`config.mk`:
```
export PLATFORM = asap7
export DESIGN_NAME = led_chase_sequencer
export DESIGN_NICKNAME = d
export VERILOG_FILES = /design/src/rtl/led_chase_sequencer.sv
export SDC_FILE = /design/constraint.sdc
export NUM_CORES = 1
export LEC_CHECK = 0
export ABC_AREA = 1
export BUFFER_PORTS_ARGS = -buffer_cell BUFx2_ASAP7_75t_R
export CAP_MARGIN = 10
export CORE_ASPECT_RATIO = 1.1
export CORE_UTILIZATION = 45
export CORNER = TC
export DETAILED_ROUTE_END_ITERATION = 7
export SLEW_MARGIN = 25
export SYNTH_ARGS = -nofsm -noshare
export SYNTH_HDL_FRONTEND = slang
export SYNTH_SLANG_ARGS = --single-unit
export TNS_END_PERCENT = 50
```
`constraint.sdc`:
```
# times in ps, capacitances in fF
create_clock -name Clk -period 401 [get_ports Clk]
set_clock_uncertainty 15 [all_clocks]
set_input_delay 40.1 -clock Clk [delete_from_list [all_inputs] [get_ports Clk]]
set_output_delay 40.1 -clock Clk [all_outputs]
set_load 0.5 [all_outputs]
```
`src/rtl/led_chase_sequencer.sv`:
```
// Shift-light run-time controller: emits step enable (SS) and direction (MODE) for
// left sweep / pause / right sweep / pause round trips. All outputs registered.
module led_chase_sequencer #(
  parameter int TICK_DIV    = 4,
  parameter int STEPS       = 8,
  parameter int PAUSE_TICKS = 3
) (
  input  logic       Clk,
  input  logic       RST,
  input  logic       START,
  input  logic       STOP,
  input  logic [1:0] SPEED,
  input  logic [3:0] CYCLES,
  output logic       SS,
  output logic       MODE,
  output logic       BUSY,
  output logic       DONE,
  output logic [3:0] STEP_CNT
);

  localparam int PW = $clog2(TICK_DIV * 8 + 1);
  localparam int CW = (PAUSE_TICKS > 1) ? $clog2(PAUSE_TICKS) : 1;

  typedef enum logic [2:0] {
    S_IDLE,
    S_LEFT,
    S_PAUSE_L,
    S_RIGHT,
    S_PAUSE_R
  } state_t;

  state_t        state_q;
  logic [PW-1:0] presc_q;
  logic [PW-1:0] presc_d;
  logic [PW-1:0] period;
  logic [1:0]    speed_q;
  logic [3:0]    cycles_q;
  logic [3:0]    trip_q;
  logic [3:0]    trip_d;
  logic [CW-1:0] pause_q;
  logic [3:0]    step_q;
  logic          ss_q;
  logic          mode_q;
  logic          busy_q;
  logic          done_q;
  logic          tick;
  logic          pre_tick;

  // SS is high during the tick cycle itself, so it is set one cycle early (pre_tick)
  // while state moves at the edge that closes the tick.
  always_comb begin
    period   = PW'(TICK_DIV) << speed_q;
    tick     = (presc_q == period - PW'(1));
    pre_tick = (presc_q == period - PW'(2));
    presc_d  = tick ? '0 : presc_q + PW'(1);
    trip_d   = trip_q + 4'd1;
  end

  always_ff @(posedge Clk or posedge RST) begin
    if (RST) begin
      state_q  <= S_IDLE;
      presc_q  <= '0;
      speed_q  <= '0;
      cycles_q <= '0;
      trip_q   <= '0;
      pause_q  <= '0;
      step_q   <= '0;
      ss_q     <= 1'b0;
      mode_q   <= 1'b1;
      busy_q   <= 1'b0;
      done_q   <= 1'b0;
    end else begin
      ss_q   <= 1'b0;
      done_q <= 1'b0;
      if (state_q == S_IDLE) begin
        if (START && !STOP) begin
          state_q  <= S_LEFT;
          busy_q   <= 1'b1;
          mode_q   <= 1'b1;
          speed_q  <= SPEED;
          cycles_q <= CYCLES;
          presc_q  <= '0;
          trip_q   <= '0;
          pause_q  <= '0;
          step_q   <= '0;
        end
      end else if (STOP) begin
        state_q <= S_IDLE;
        busy_q  <= 1'b0;
        presc_q <= '0;
        trip_q  <= '0;
        pause_q <= '0;
        step_q  <= '0;
      end else begin
        presc_q <= presc_d;
        case (state_q)
          S_LEFT, S_RIGHT: begin
            if (pre_tick) begin
              ss_q   <= 1'b1;
              step_q <= step_q + 4'd1;
            end
            if (tick && step_q == 4'(STEPS)) begin
              state_q <= (state_q == S_LEFT) ? S_PAUSE_L : S_PAUSE_R;
              step_q  <= '0;
            end
          end
          S_PAUSE_L: begin
            if (tick) begin
              if (pause_q == CW'(PAUSE_TICKS - 1)) begin
                pause_q <= '0;
                state_q <= S_RIGHT;
                mode_q  <= 1'b0;
              end else begin
                pause_q <= pause_q + CW'(1);
              end
            end
          end
          S_PAUSE_R: begin
            if (tick) begin
              if (pause_q == CW'(PAUSE_TICKS - 1)) begin
                pause_q <= '0;
                trip_q  <= trip_d;
                // CYCLES=0 lets the trip counter wrap without ever terminating
                if (cycles_q != 4'd0 && trip_d == cycles_q) begin
                  state_q <= S_IDLE;
                  busy_q  <= 1'b0;
                  done_q  <= 1'b1;
                  presc_q <= '0;
                  trip_q  <= '0;
                end else begin
                  state_q <= S_LEFT;
                  mode_q  <= 1'b1;
                end
              end else begin
                pause_q <= pause_q + CW'(1);
              end
            end
          end
          default: state_q <= S_IDLE;
        endcase
      end
    end
  end

  assign SS       = ss_q;
  assign MODE     = mode_q;
  assign BUSY     = busy_q;
  assign DONE     = done_q;
  assign STEP_CNT = step_q;

endmodule

```
`asap7_excerpts/config.mk`:
```
# Excerpt of asap7/config.mk
# The design's config.mk overrides what is set with ?=.
export DONT_USE_CELLS          = *x1p*_ASAP7* *xp*_ASAP7*
export DONT_USE_CELLS          += SDF* ICG*
export PLACE_DENSITY ?= 0.60
export MIN_ROUTING_LAYER       ?= M2
export MIN_CLK_ROUTING_LAYER   ?= M4
export MAX_ROUTING_LAYER       ?= M7
```
`asap7_excerpts/tech.lef`:
```
# Excerpt of asap7/lef/asap7_tech_1x_201209.lef
LAYER M1
  TYPE ROUTING ;
  DIRECTION VERTICAL ;
  PITCH 0.036 ;
  WIDTH 0.018 ;
END M1
LAYER M2
  TYPE ROUTING ;
  DIRECTION HORIZONTAL ;
  WIDTH 0.018 ;
  PITCH 0.045 0.036 ;
END M2
LAYER M3
  TYPE ROUTING ;
  DIRECTION VERTICAL ;
  PITCH 0.036 ;
  WIDTH 0.018 ;
END M3
LAYER M4
  TYPE ROUTING ;
  DIRECTION HORIZONTAL ;
  PITCH 0.048 ;
  WIDTH 0.024 ;
END M4
LAYER M5
  TYPE ROUTING ;
  DIRECTION VERTICAL ;
  PITCH 0.048 ;
  WIDTH 0.024 ;
END M5
LAYER M6
  TYPE ROUTING ;
  DIRECTION HORIZONTAL ;
  PITCH 0.064 ;
  WIDTH 0.032 ;
END M6
LAYER M7
  TYPE ROUTING ;
  DIRECTION VERTICAL ;
  PITCH 0.064 ;
  WIDTH 0.032 ;
  TYPE ROUTING ;
  DIRECTION VERTICAL ;
END M7
# Excerpt of asap7/lef/asap7sc7p5t_28_R_1x_220121a.lef
SITE asap7sc7p5t
  CLASS CORE ;
  SIZE 0.054 BY 0.270 ;
END asap7sc7p5t
```
`asap7_excerpts/setRC.tcl`:
```
# Excerpt of asap7/setRC.tcl
# Resistance in kohm and capacitance in fF, per um of wire. Final timing uses extracted values instead.
set_layer_rc -layer M2 -resistance 4.62311E-02 -capacitance 1.84542E-01
set_layer_rc -layer M3 -resistance 3.63251E-02 -capacitance 1.53955E-01
set_layer_rc -layer M4 -resistance 2.03083E-02 -capacitance 1.89434E-01
set_layer_rc -layer M5 -resistance 1.93005E-02 -capacitance 1.71593E-01
set_layer_rc -layer M6 -resistance 1.18619E-02 -capacitance 1.76146E-01
set_layer_rc -layer M7 -resistance 1.25311E-02 -capacitance 1.47030E-01
set_wire_rc -signal -resistance 3.23151E-02 -capacitance 1.73323E-01
set_wire_rc -clock -resistance 5.13971E-02 -capacitance 1.44549E-01
```
`asap7_excerpts/cells.lib`:
```
/* An excerpt, not the whole library; the values are those that the flow read. It holds, for a
   selection of cell families, the type with the most total area after synthesis (run 1). It also
   covers part of the worst setup path after synthesis (run 1). Some of that path's arcs have their
   delay table, in full. The other tables are samples, cut to their first index points. All files
   have the units and conditions of the first. Everything else is left out. */
/* asap7/lib/NLDM/asap7sc7p5t_AO_RVT_TT_nldm_211120.lib.gz */
library (asap7sc7p5t_AO_RVT_TT_nldm_211120) {
  delay_model : table_lookup;
  capacitive_load_unit (1,ff);
  leakage_power_unit : "1pW";
  time_unit : "1ps";
  voltage_unit : "1V";
  nom_temperature : 25;
  nom_voltage : 0.7;
  operating_conditions (PVT_0P7V_25C) {
    process : 1;
    temperature : 25;
    voltage : 0.7;
  }
  lu_table_template (delay_template_7x7_x1) {
    variable_1 : input_net_transition;
    variable_2 : total_output_net_capacitance;
  }
  cell (AOI21x1_ASAP7_75t_R) {
    area : 0.11664;
    pin (Y) {
      direction : output;
      function : "(!A1 * !B) + (!A2 * !B)";
      timing () {
        related_pin : "A2";
        timing_sense : negative_unate;
        timing_type : combinational;
        cell_rise (delay_template_7x7_x1) {
          index_1 ("5, 10, 20, 40, 80, 160, 320");
          index_2 ("0.36, 0.72, 1.44, 2.88, 5.76, 11.52, 23.04");
          values ( \
            "8.81627, 10.2534, 13.0825, 18.6841, 29.846, 52.1161, 96.6249", \
            "10.205, 11.6247, 14.4887, 20.0967, 31.2791, 53.5571, 98.0454", \
            "12.4691, 14.1163, 17.1697, 22.8172, 33.9947, 56.2696, 100.784", \
            "15.6743, 17.6764, 21.3561, 27.8388, 39.3208, 61.6117, 106.311", \
            "20.0445, 22.7222, 27.3163, 35.4464, 48.9634, 72.4076, 117.14", \
            "26.1347, 29.6034, 35.6474, 46.218, 63.007, 91.2883, 138.723", \
            "35.3782, 39.8761, 47.9934, 61.3944, 83.2175, 118.549, 175.997" \
          );
        }
      }
    }
    pin (A1) {
      direction : input;
      capacitance : 1.11252;
    }
    pin (A2) {
      direction : input;
      capacitance : 0.963289;
    }
    pin (B) {
      direction : input;
      capacitance : 1.13437;
    }
  }
}
/* asap7/lib/NLDM/asap7sc7p5t_INVBUF_RVT_TT_nldm_220122.lib.gz */
library (asap7sc7p5t_INVBUF_RVT_TT_nldm_211120) {
  cell (INVx1_ASAP7_75t_R) {
    area : 0.04374;
    leakage_power () {
      value : 51.1588;
    }
    pin (Y) {
      direction : output;
      function : "!A";
    }
    pin (A) {
      direction : input;
      capacitance : 0.619928;
    }
  }
}
/* asap7/lib/NLDM/asap7sc7p5t_OA_RVT_TT_nldm_211120.lib.gz */
library (asap7sc7p5t_OA_RVT_TT_nldm_211120) {
  cell (OAI21x1_ASAP7_75t_R) {
    area : 0.11664;
    leakage_power () {
      value : 140.085;
    }
    pin (Y) {
      direction : output;
      function : "(!A1 * !A2) + (!B)";
    }
    pin (A1) {
      direction : input;
      capacitance : 1.1124;
    }
    pin (A2) {
      direction : input;
      capacitance : 0.952497;
    }
    pin (B) {
      direction : input;
      capacitance : 1.25069;
    }
  }
}
/* asap7/lib/NLDM/asap7sc7p5t_SEQ_RVT_TT_nldm_220123.lib */
library (asap7sc7p5t_SEQ_RVT_TT_nldm_220123) {
  lu_table_template (delay_template_7x7) {
    variable_1 : input_net_transition;
    variable_2 : total_output_net_capacitance;
  }
  power_lut_template (passive_power_template_7x1) {
    variable_1 : input_transition_time;
  }
  cell (DFFASRHQNx1_ASAP7_75t_R) {
    area : 0.37908;
    leakage_power () {
      value : 288.555;
    }
    pin (QN) {
      direction : output;
      function : "IQN";
      timing () {
        related_pin : "CLK";
        timing_sense : non_unate;
        timing_type : rising_edge;
        cell_rise (delay_template_7x7) {
          index_1 ("5, 10, 20, 40, 80, 160, 320");
          index_2 ("0.72, 1.44, 2.88, 5.76, 11.52, 23.04, 46.08");
          values ( \
            "51.286, 56.4726, 65.0016, 79.1087, 103.387, 149.391, 240.437", \
            "53.0107, 58.1956, 66.7304, 80.8384, 105.117, 151.12, 242.151", \
            "56.3661, 61.5683, 70.0939, 84.197, 108.496, 154.343, 245.679", \
            "61.9452, 67.1315, 75.668, 89.7751, 114.05, 160.054, 251.087", \
            "69.8395, 75.034, 83.5705, 97.6775, 121.97, 167.944, 259.157", \
            "80.5917, 85.7686, 94.3048, 108.414, 132.658, 178.637, 269.669", \
            "94.6007, 99.7828, 108.309, 122.414, 146.703, 192.672, 283.54" \
          );
        }
      }
    }
    pin (CLK) {
      direction : input;
      capacitance : 0.462899;
      internal_power () {
        when : "(!D * !RESETN * !SETN * !QN)";
        rise_power (passive_power_template_7x1) {
          index_1 ("5, 10");
          values ( \
            "0.267014, 0.264108" \
          );
        }
      }
    }
    pin (D) {
      direction : input;
      capacitance : 0.561679;
    }
    pin (RESETN) {
      direction : input;
      capacitance : 0.73979;
    }
    pin (SETN) {
      direction : input;
      capacitance : 1.07945;
    }
    ff (IQN,IQNN) {
      clear : "!SETN";
      clocked_on : "CLK";
      next_state : "!D";
      preset : "!RESETN";
    }
  }
}
/* asap7/lib/NLDM/asap7sc7p5t_SIMPLE_RVT_TT_nldm_211120.lib.gz */
library (asap7sc7p5t_SIMPLE_RVT_TT_nldm_211120) {
  lu_table_template (delay_template_7x7_x1) {
    variable_1 : input_net_transition;
    variable_2 : total_output_net_capacitance;
  }
  cell (NAND2x1_ASAP7_75t_R) {
    area : 0.08748;
    leakage_power () {
      value : 91.2355;
    }
    pin (Y) {
      direction : output;
      function : "(!A) + (!B)";
    }
    pin (A) {
      direction : input;
      capacitance : 0.990183;
    }
    pin (B) {
      direction : input;
      capacitance : 0.990331;
    }
  }
  cell (NAND2x2_ASAP7_75t_R) {
    area : 0.1458;
    pin (Y) {
      direction : output;
      function : "(!A) + (!B)";
      timing () {
        related_pin : "B";
        timing_sense : negative_unate;
        timing_type : combinational;
        cell_fall (delay_template_7x7_x1) {
          index_1 ("5, 10, 20, 40, 80, 160, 320");
          index_2 ("1.44, 2.88, 5.76, 11.52, 23.04, 46.08, 92.16");
          values ( \
            "6.6907, 8.81824, 12.998, 21.2762, 37.8452, 70.8431, 136.907", \
            "8.28015, 10.4692, 14.6821, 22.9604, 39.4887, 72.4821, 138.552", \
            "10.3667, 13.2746, 17.8812, 26.0806, 42.7069, 75.7396, 141.691", \
            "13.0418, 17.0663, 23.338, 32.9277, 49.4609, 82.2981, 148.243", \
            "16.1875, 21.5632, 30.1308, 43.3229, 62.8955, 95.7651, 161.889", \
            "19.5109, 26.8865, 38.7054, 56.6255, 83.0097, 122.877, 189.065", \
            "21.7025, 32.0302, 47.9906, 72.6383, 109.152, 162.403, 242.43" \
          );
        }
      }
    }
    pin (A) {
      direction : input;
      capacitance : 1.92205;
    }
    pin (B) {
      direction : input;
      capacitance : 2.03952;
    }
  }
  cell (NOR2x1_ASAP7_75t_R) {
    area : 0.08748;
    leakage_power () {
      value : 82.0628;
    }
    pin (Y) {
      direction : output;
      function : "(!A * !B)";
    }
    pin (A) {
      direction : input;
      capacitance : 1.00136;
    }
    pin (B) {
      direction : input;
      capacitance : 1.01718;
    }
  }
}
```
=== Use of the excerpt's cells after synthesis (run 1) ===
{| class="wikitable"
|+ Instances and area
! library cell !! count !! area of all instances (um^2)
|-
| DFFASRHQNx1 || 29 || 10.993
|-
| NAND2x1 || 29 || 2.537
|-
| NOR2x1 || 25 || 2.187
|-
| OAI21x1 || 14 || 1.633
|-
| INVx1 || 36 || 1.575
|-
| AOI21x1 || 10 || 1.166
|-
| NAND2x2 || 6 || 0.875
|-
| other types (25) || 73 || 8.077
|-
| all cells || 222 || 29.043
|}

=== Cell delays on the worst setup path before layout (run 1) ===
No wires, ideal clock.

* Path type: flip-flop to flip-flop
* Clock arrival at the launching flip-flop: 0.0 ps

{| class="wikitable"
|+ Arcs
! library cell !! arc !! edge in and out !! slew at the input (ps) !! fanout !! load capacitance (fF) !! arc delay (ps)
|-
| DFFASRHQNx1 || CLK -> QN || rise -> rise || 0.0 || 4 || 5.22 || 74.7
|-
| NOR2x2 || A -> Y || rise -> fall || 58.7 || 1 || 0.92 || 19.4
|-
| XOR2x2 || A -> Y || fall -> rise || 18.9 || 1 || 2.04 || 38.2
|-
| NAND2x2 || B -> Y || rise -> fall || 15.4 || 3 || 3.76 || 13.3
|-
| OR4x1 || A -> Y || fall -> fall || 20.3 || 2 || 1.98 || 41.5
|-
| AOI21x1 || A2 -> Y || fall -> rise || 22.9 || 8 || 7.77 || 42.5
|-
| NAND2x1 || B -> Y || rise -> fall || 73.1 || 1 || 1.25 || 19.3
|-
| OAI21x1 || B -> Y || fall -> rise || 23.9 || 1 || 0.56 || 10.2
|}

* Arrival time: 259.1 ps
* Data required time: 357.5 ps
* Setup slack: 98.4 ps

==> results.ini, run 1 <==
[run_status]
status = finished clean

[critical_path]
slowest_stage = DFFASRHQNx1
regToRegSetupSlack_ps = 81
crit_top_cell = AOI21x1
cp.arrival_ps = 340
cp_cell_sequence = XOR2x1, AOI21x1, NAND2x2, NOR2x2, AOI21x1, AOI21x1, NAND2x1, OAI21x1
rr_worst_depth = 8
r2r-start = speed_q[1]$_DFFE_PP0P_
crit_type = reg -> reg
endpoint_kind = flop
setup.worst_path.end = STEP_CNT[3]$_DFFE_PP0P_
crit_path_start_kind = flop
path_max_fanout = 8
required_ps = 421
startpoint = speed_q[1]$_DFFE_PP0P_
regToRegEndpoint = STEP_CNT[3]$_DFFE_PP0P_
max_stage_delay_ps = 93

[floorplanning]
die-area_um2 = 100.7
ios = 18
die-height_um = 10.43
rows = 30
die_w_um = 9.659
core_area_um2 = 61.67
start_util_pct = 47.09

[grt]
grt_first_pass_wirelength_um = 791
grt_pass1_vias = 1742
grt_max_degree = 18
grt_use_total_pct = 6.250
overflow = 0

[power_and_ir_drop]
swShare_pct = 48.09
p_clk_share_pct = 13.8
power_uw = 482.6
powerDensity_nw_per_um2 = 14050
p_comb_share_pct = 54.8
p_leak_nw = 22.41
vdd_drop_max_v = 0.002659
internal_power_uw = 250.5
p_seq_share_pct = 31.4
p_sw_uw = 232.1

[synth]
syn_area_um2 = 29.04
synth_top_cells_by_count = INVx1 (36), DFFASRHQNx1 (29), NAND2x1 (29)
ys_top_cells_by_area = DFFASRHQNx1 (38%), NAND2x1 (8.7%), NOR2x1 (7.5%)
syn_avg_cell_area_um2 = 0.1308
synth_comb_area_leader = simple AND/OR/NAND/NOR gates
ys_warn_count = 1
ys_ff_latch = 29
yosys.area.top_type = DFFASRHQNx1
syn_inst = 222
synth_compound_area_share_pct = 17.67
yosysMostFrequentCell = INVx1
async_reset_ff_share_pct = 100.0
yosys.area_share.adder_pct = 0
ys.flop_type = DFFASRHQNx1
yosysUniqueCellTypes = 32
yosysSeqAreaShare_pct = 37.85
synth-xor-area-share_pct = 3.966
netlist.area_leader.share_pct = 37.85
synthSimpleGateAreaFrac_pct = 32.78

[clocking]
clockBufferDepth = 2
cts_tree = built
htree_levels = 2
cts-root-buf = BUFx2
cts_inserted_buffers = 5
cts_resized = 0
cts.sinks = 29
clkLatencyLatePin_ps = 51
post-cts-setup-buffers = 0
clk_pin_slew_ps = 31

[layout]
drive_gt1_share_pct = 24.01
n_antenna_cell = 0
fillers = 356
areaGrowthSynthToFinish_pct = 18.22
nets = 288
regArea_um2 = 10.99
multi_input_area_um2 = 15.80
post-route-util_pct = 55.67

[timing]
final_hold_viol_count = 0
setup-tns-final_ps = 0
whs_ps = 3.864
finalMaxSlewViolations = 0
max_slew_margin_pct = 52.40
worstMarginPinSlew_ps = 152.3
finalCritPeriodShare_pct = 79.80
post-route-min-period_ps = 320.0
rsz0062_at_grt = no
max_freq_ghz = 3.125
setup_viol = 0

[detailed_routing]
drt_first_pass_iters = 3
via_count = 1918
drt-vias-per-instance = 5.658
post-route-drc-count = 0
drt-initial-drc-count = 16
drt-total-wl_um = 465
drtAntennaViolNets = 0
wl_per_cell_um = 1.372

[min_path]
min-delay-path-class = in -> async

[run]
drv_cap = 0

[placed_design]
dpl.hpwl_um = 373.3
io_buffers = 17
finalWeightedCongestion = 0.5098

## power groups by stage
stage / Clock, mW / Combinational, mW / Sequential, mW
CTS: 0.0682 / 0.267 / 0.152
detailed placement: 0 / 0.265 / 0.155
global placement: 0 / 0.264 / 0.154
floorplan: 0 / 0.249 / 0.144
global route: 0.0711 / 0.280 / 0.155
finish: 0.0666 / 0.264 / 0.152
## flip-flops by register name (all words and copies together), names as in the netlist
register	cells
speed_q	2
pause_q	2
presc_q	6
cycles_q	4
DONE	1
SS	1
MODE	1
STEP_CNT	4
BUSY	1
state_q	3
trip_q	4
## metal layers
metal	wire, µm	track usage (%)	up-vias
M7	0	0	-
M6	0	0	0
M5	10	2.002	0
M4	33	2.351	13
M3	227	11.79	67
M2	193	14.57	1061
M1	-	-	777
## timing repair
action                                  CTS  global route
endpoints found under the hold margin     6             0
endpoints found under the setup margin    0             0
hold buffers                              6             0
## cells in the final DEF (no fill, tap or decap), drive strengths merged, types with 2 or more instances in the layout
cell | Yosys | layout
AOI21 | 10 | 10
TIEHI | 1 | 29
OR3 | 2 | 2
AND2 | 9 | 9
NOR2 | 29 | 29
XOR2 | 6 | 6
AOI211 | 2 | 2
NAND3 | 5 | 5
OA21 | 4 | 4
BUF | 3 | 31
NOR3 | 2 | 2
INV | 40 | 41
OAI21 | 14 | 14
AND4 | 2 | 2
AND3 | 9 | 9
AO21 | 15 | 15
NAND2 | 35 | 35
DFFASRHQN | 29 | 29
## cell families after synthesis
| kind of cell | count (synthesis) |
|---|---|
| AND/OR/NAND/NOR | 95 |
| AO/OA/AOI/OAI | 47 |
| other | 1 |
| buffers and inverters | 43 |
| flip-flops | 29 |
| XOR/XNOR | 7 |
## stage by stage
step                      std cells  setup slack (ps)  cell area [µm²]
after floorplan                 250             98.42            30.27
after global placement          325             79.19            33.04
after detailed placement        325             75.70            33.04
after CTS                       339             78.24            34.34
after global routing            339             69.07            34.34
final                           339             81.02            34.34
## worst max-delay path: cells and delay by family (launching register included)
kind	cells	cell delay, ps
compound gates	4	98
flops	1	93
simple gates	3	59
xor+xnor	1	37
## worst min path at each step
stage                                        from                      end  cells past startpoint
final                                         RST   speed_q[0]$_DFFE_PP0P_                      2
after global routing                    CYCLES[1]  cycles_q[1]$_DFFE_PP0P_                      3
after CTS                                     RST   speed_q[0]$_DFFE_PP0P_                      2
after detailed placement  STEP_CNT[3]$_DFFE_PP0P_  STEP_CNT[3]$_DFFE_PP0P_                      1
after global placement    STEP_CNT[3]$_DFFE_PP0P_  STEP_CNT[3]$_DFFE_PP0P_                      1
after floorplan                              STOP           DONE$_DFF_PP0_                      2
## cell type report
class / count / share of cell area [%]
multi-input combinational: 149 / 46.03
sequential: 29 / 32.02
inverter: 40 / 5.520
timing repair buffer: 24 / 5.138
tap: 60 / 5.096
tie: 29 / 3.694
clock buffer: 7 / 2.251
clock inverter: 1 / 0.2548
No activity file was read; power rests on OpenSTA's default activity.
==> run 2: changes to the inputs <==
==> constraint.sdc (replaced) <==
# times in ps, capacitances in fF
create_clock -name Clk -period 295 [get_ports Clk]
set_clock_uncertainty 15 [all_clocks]
set_input_delay 29.5 -clock Clk [delete_from_list [all_inputs] [get_ports Clk]]
set_output_delay 29.5 -clock Clk [all_outputs]
set_load 0.5 [all_outputs]
==> results.ini, run 2 (synthesis results as in run 1) <==
[run_status]
status = finished with violations
violations = negative setup slack

[critical_path]
endpoint_kind = flop
cp.arrival_ps = 320
cp_top_family = simple AND/OR/NAND/NOR gates
path_max_fanout = 5
crit_type = reg -> reg
crit_buf_inv = 3
crit_path_start_kind = flop
required_ps = 313
cp_cell_sequence = BUFx6f, XOR2x1, AOI21x1, NAND2x2, NOR2x2, BUFx6f, NOR2x2, INVx2, NAND2x2, NAND2x1, OA21x2
max_stage_delay_ps = 64
slowest_stage = DFFASRHQNx1

[power_and_ir_drop]
powerDensity_nw_per_um2 = 19720
vdd_drop_max_v = 0.004568
power_uw = 746.0
p_leak_nw = 27.63

[timing]
whs_ps = 1.534
rsz0062_at_grt = yes
max_slew_margin_pct = 63.15
setup_ws_ps = -6.184
finalCritPeriodShare_pct = 102.1
setup_viol = 5
final_hold_viol_count = 0
setup-tns-final_ps = -9.597
post-route-min-period_ps = 301.2
worstMarginPinSlew_ps = 117.9
finalMaxSlewViolations = 0
max_freq_ghz = 3.320

[placed_design]
io_buffers = 17
dpl.hpwl_um = 393.9
finalWeightedCongestion = 0.5540
placed_cell_area_um2 = 35.34
dp.cells = 350

[layout]
n_antenna_cell = 0
stdcell_count = 377
fillers = 382
nets = 326
final_area_um2 = 37.84
largest_reg_flops = 6
final_cell_mix = INVx1 (36), BUFx2 (36), DFFASRHQNx1 (29), TIEHIx1 (29)
drive_gt1_share_pct = 33.44
top_register = presc_q
areaGrowthSynthToFinish_pct = 30.27
multi_input_area_um2 = 15.86
regArea_um2 = 10.99

[grt]
grt_max_degree = 18
overflow = 0
grt_pass1_vias = 1953
grt_first_pass_wirelength_um = 860
grt_use_total_pct = 6.681

[floorplanning]
ios = 18
die-area_um2 = 100.7
start_util_pct = 47.09
die-height_um = 10.43
rows = 30
die_w_um = 9.659
core_area_um2 = 61.67

[clocking]
clk_pin_slew_ps = 29
clockBufferDepth = 2
htree_levels = 2
cts-root-buf = BUFx2
clkLatencyLatePin_ps = 50
cts_inserted_buffers = 5
cts.sinks = 29
cts_tree = built

[detailed_routing]
drt-total-wl_um = 503
wl_per_cell_um = 1.334
drt-vias-per-instance = 5.509
drt_first_pass_iters = 3
drtAntennaViolNets = 0
via_count = 2077
drt-initial-drc-count = 16
post-route-drc-count = 0

[min_path]
min-delay-path-class = in -> async

[run]
drv_cap = 0

## run 2: changes by cell type in the layout (fill, tap and decap cells not counted), sizes merged
cell	change
BUF	+39
INV	-1
## run 2: path summary, 6_finish.rpt
check                                          end  slack (ps)  depth (start not counted)               startpoint
hold reg to reg            STEP_CNT[3]$_DFFE_PP0P_          41                          1  STEP_CNT[3]$_DFFE_PP0P_
setup / recovery            pause_q[1]$_DFFE_PP0P_          -6                         11   speed_q[1]$_DFFE_PP0P_
max in group asynchronous  STEP_CNT[3]$_DFFE_PP0P_         176                          4                      RST
setup reg to reg            pause_q[1]$_DFFE_PP0P_          -6                         11   speed_q[1]$_DFFE_PP0P_
hold / removal             cycles_q[2]$_DFFE_PP0P_           2                          3                      RST
min in group Clk           cycles_q[3]$_DFFE_PP0P_          15                          4                CYCLES[3]
## run 2: worst reg2reg max path, stage by stage (launching register included)
cell and delay [ps]:
DFFASRHQNx1 64, BUFx6f 26, XOR2x1 27, AOI21x1 24, NAND2x2 16, NOR2x2 14
BUFx6f 21, NOR2x2 15, INVx2 15, NAND2x2 13, NAND2x1 13, OA21x2 23
## run 2: cell type report
| type | count | area share [%] |
|---|---|---|
| multi-input combinational | 149 | 41.93 |
| sequential | 29 | 29.06 |
| timing repair buffer | 62 | 13.60 |
| inverter | 40 | 5.010 |
| tap | 60 | 4.624 |
| tie | 29 | 3.353 |
| clock buffer | 8 | 2.428 |
## run 2: power by group
part | internal (mW) | total [mW] | switching [mW]
sequential | 0.149 | 0.190 | 0.0410
clock | 0.0539 | 0.0954 | 0.0415
combinational | 0.211 | 0.460 | 0.249
## run 2: repair_timing
item,CTS,global route
setup buffers,3,2
resized for setup,3,0
endpoints found under the hold margin,18,0
endpoints found under the setup margin,16,17
hold buffers,14,0
pin swaps,8,11
## run 2: through the flow
stage / utilization, % / worst slack [ps]
2_1_floorplan: - / -6.459
3_3_place_gp: 57.30 / -4.141
3_5_place_dp: 57.30 / -7.012
6_report: 61.35 / -6.184
5_1_grt: 61.35 / -15.72
4_1_cts: 61.06 / -4.958
## run 2: layer usage
metal	wire length (µm)	global-route usage, %	vias up
M1	-	-	852
M4	29	2.141	20
M3	249	13.08	60
M5	12	1.793	0
M2	211	15.66	1145
M7	0	0	-
M6	0	0	0
==> run 3: changes to the inputs <==
--- a/config.mk
+++ b/config.mk
@@ -8,10 +8,11 @@
 export ABC_AREA = 1
 export BUFFER_PORTS_ARGS = -buffer_cell BUFx2_ASAP7_75t_R
 export CAP_MARGIN = 10
-export CORE_ASPECT_RATIO = 1.1
-export CORE_UTILIZATION = 45
+export CORE_ASPECT_RATIO = 0.9
+export CORE_UTILIZATION = 40
 export CORNER = TC
 export DETAILED_ROUTE_END_ITERATION = 7
+export SETUP_SLACK_MARGIN = 50.0
 export SLEW_MARGIN = 25
 export SYNTH_ARGS = -nofsm -noshare
 export SYNTH_HDL_FRONTEND = slang
==> results.ini, run 3 (synthesis results as in run 1) <==
[floorplanning]
start_util_pct = 41.63
rows = 29
ios = 18
die_w_um = 10.98
die-area_um2 = 110.7
die-height_um = 10.08
core_area_um2 = 69.77

[clocking]
clk_pin_slew_ps = 31
clkLatencyLatePin_ps = 51
clockBufferDepth = 2
cts_tree = built
htree_levels = 2
cts_inserted_buffers = 5
cts-root-buf = BUFx2
cts.sinks = 29

[critical_path]
max_stage_delay_ps = 65
required_ps = 314
path_max_fanout = 5
crit_buf_inv = 3
crit_type = reg -> reg
cp.arrival_ps = 321
endpoint_kind = flop
crit_path_start_kind = flop
slowest_stage = DFFASRHQNx1
cp_cell_sequence = BUFx6f, XOR2x1, AOI21x1, NAND2x2, NOR2x2, BUFx6f, NOR2x2, INVx2, NAND2x2, NAND2x1, OA21x2
cp_top_family = simple AND/OR/NAND/NOR gates

[placed_design]
dpl.hpwl_um = 390.7
io_buffers = 17
finalWeightedCongestion = 0.5280
placed_cell_area_um2 = 35.23
dp.cells = 346

[grt]
grt_pass1_vias = 2008
overflow = 0
grt_max_degree = 19
grt_use_total_pct = 5.896
grt_first_pass_wirelength_um = 843

[layout]
largest_reg_flops = 6
final_area_um2 = 38.58
post-route-util_pct = 55.30
stdcell_count = 376
n_antenna_cell = 0
nets = 327
mostFrequentLayoutCell = BUFx2
final_cell_mix = BUFx2 (37), INVx1 (35), DFFASRHQNx1 (29), TIEHIx1 (29)
drive_gt1_share_pct = 36.48
areaGrowthSynthToFinish_pct = 32.83
top_register = presc_q

[timing]
setup_viol = 7
rsz0062_at_grt = yes
max_slew_margin_pct = 66.47
finalMaxSlewViolations = 0
max_freq_ghz = 3.313
worstMarginPinSlew_ps = 107.3
finalCritPeriodShare_pct = 102.3
post-route-min-period_ps = 301.8
whs_ps = 12.44
final_hold_viol_count = 0
setup_ws_ps = -6.827

[detailed_routing]
drtAntennaViolNets = 0
via_count = 2064
drt-total-wl_um = 485
wl_per_cell_um = 1.290
drt-initial-drc-count = 26
drt_first_pass_iters = 4
post-route-drc-count = 0
drt-vias-per-instance = 5.489

[run_status]
status = finished with violations
violations = negative setup slack

[power_and_ir_drop]
p_leak_nw = 28.77
p_sw_uw = 343.1
p_comb_share_pct = 62.3
vdd_drop_max_v = 0.004778
swShare_pct = 44.86
p_seq_share_pct = 25.0
internal_power_uw = 421.7
p_clk_share_pct = 12.6
power_uw = 764.8
powerDensity_nw_per_um2 = 19830

[min_path]
min-delay-path-class = in -> reg

[run]
drv_cap = 0

[run 3: cell types whose count changed in the layout (fill, tap and decap cells not counted), moves of 2 or more]
cell	change
BUFx3	-4
NAND2x1	-4
NAND2x2	+4
BUFx6f	+3
NOR2x1	-2
NOR2x2	+2
[run 3: path summary, 6_finish.rpt]
| kind | slack, ps | depth (start not counted) | startpoint | end |
|---|---|---|---|---|
| min in group asynchronous | 15 | 4 | RST | presc_q[1]$_DFFE_PP0P_ |
| max in group asynchronous | 159 | 5 | RST | MODE$_DFFE_PP1P_ |
| hold / removal | 12 | 4 | START | BUSY$_DFFE_PP0P_ |
| setup / recovery | -7 | 11 | speed_q[1]$_DFFE_PP0P_ | pause_q[1]$_DFFE_PP0P_ |
| setup reg to reg | -7 | 11 | speed_q[1]$_DFFE_PP0P_ | pause_q[1]$_DFFE_PP0P_ |
| hold reg to reg | 40 | 1 | STEP_CNT[3]$_DFFE_PP0P_ | STEP_CNT[3]$_DFFE_PP0P_ |
[run 3: layout make-up]
class | instances | area, µm²
fill | 404 | 31.19
multi-input combinational | 149 | 16.36
sequential | 29 | 10.99
timing repair buffer | 63 | 5.424
inverter | 40 | 1.925
tap | 58 | 1.691
tie | 29 | 1.268
clock buffer | 8 | 0.9185
[run 3: timing repair]
| action | in CTS | in global routing |
|---|---|---|
| hold buffers | 15 | 0 |
| endpoints found under the setup margin | 29 | 23 |
| pin swaps | 12 | 17 |
| setup buffers | 6 | 1 |
| resized for setup | 6 | 8 |
| hold endpoints to repair | 18 | 0 |
[run 3: power groups by stage]
stage	clock, mW	combinational (mW)	sequential, mW
final	0.0968	0.477	0.191
after global routing	0.102	0.501	0.195
after CTS	0.0984	0.467	0.192
after detailed placement	0	0.433	0.195
after global placement	0	0.431	0.195
after floorplan	0	0.340	0.195
[run 3: worst min-delay path, cell delays in order]
cell and delay, ps:
BUFx2 16, AND3x2 29, INVx1 13, NAND2x1 9
[run 3: per-layer routing]
layer	vias to the layer above	track usage [%]	wire, µm
M1	852	-	-
M2	1126	13.43	204
M5	0	1.660	13
M4	21	1.835	28
M7	-	0	0
M6	0	0	0
M3	65	11.79	239
[run 3: per-stage QoR]
| stage | setup TNS [ps] | setup slack (ps) |
|---|---|---|
| global placement | -34.45 | -7.067 |
| floorplan | -24.31 | -6.266 |
| detailed placement | -86.17 | -11.74 |
| global route | -137.8 | -16.08 |
| finish | -14.85 | -6.827 |
| CTS | -22.82 | -9.010 |
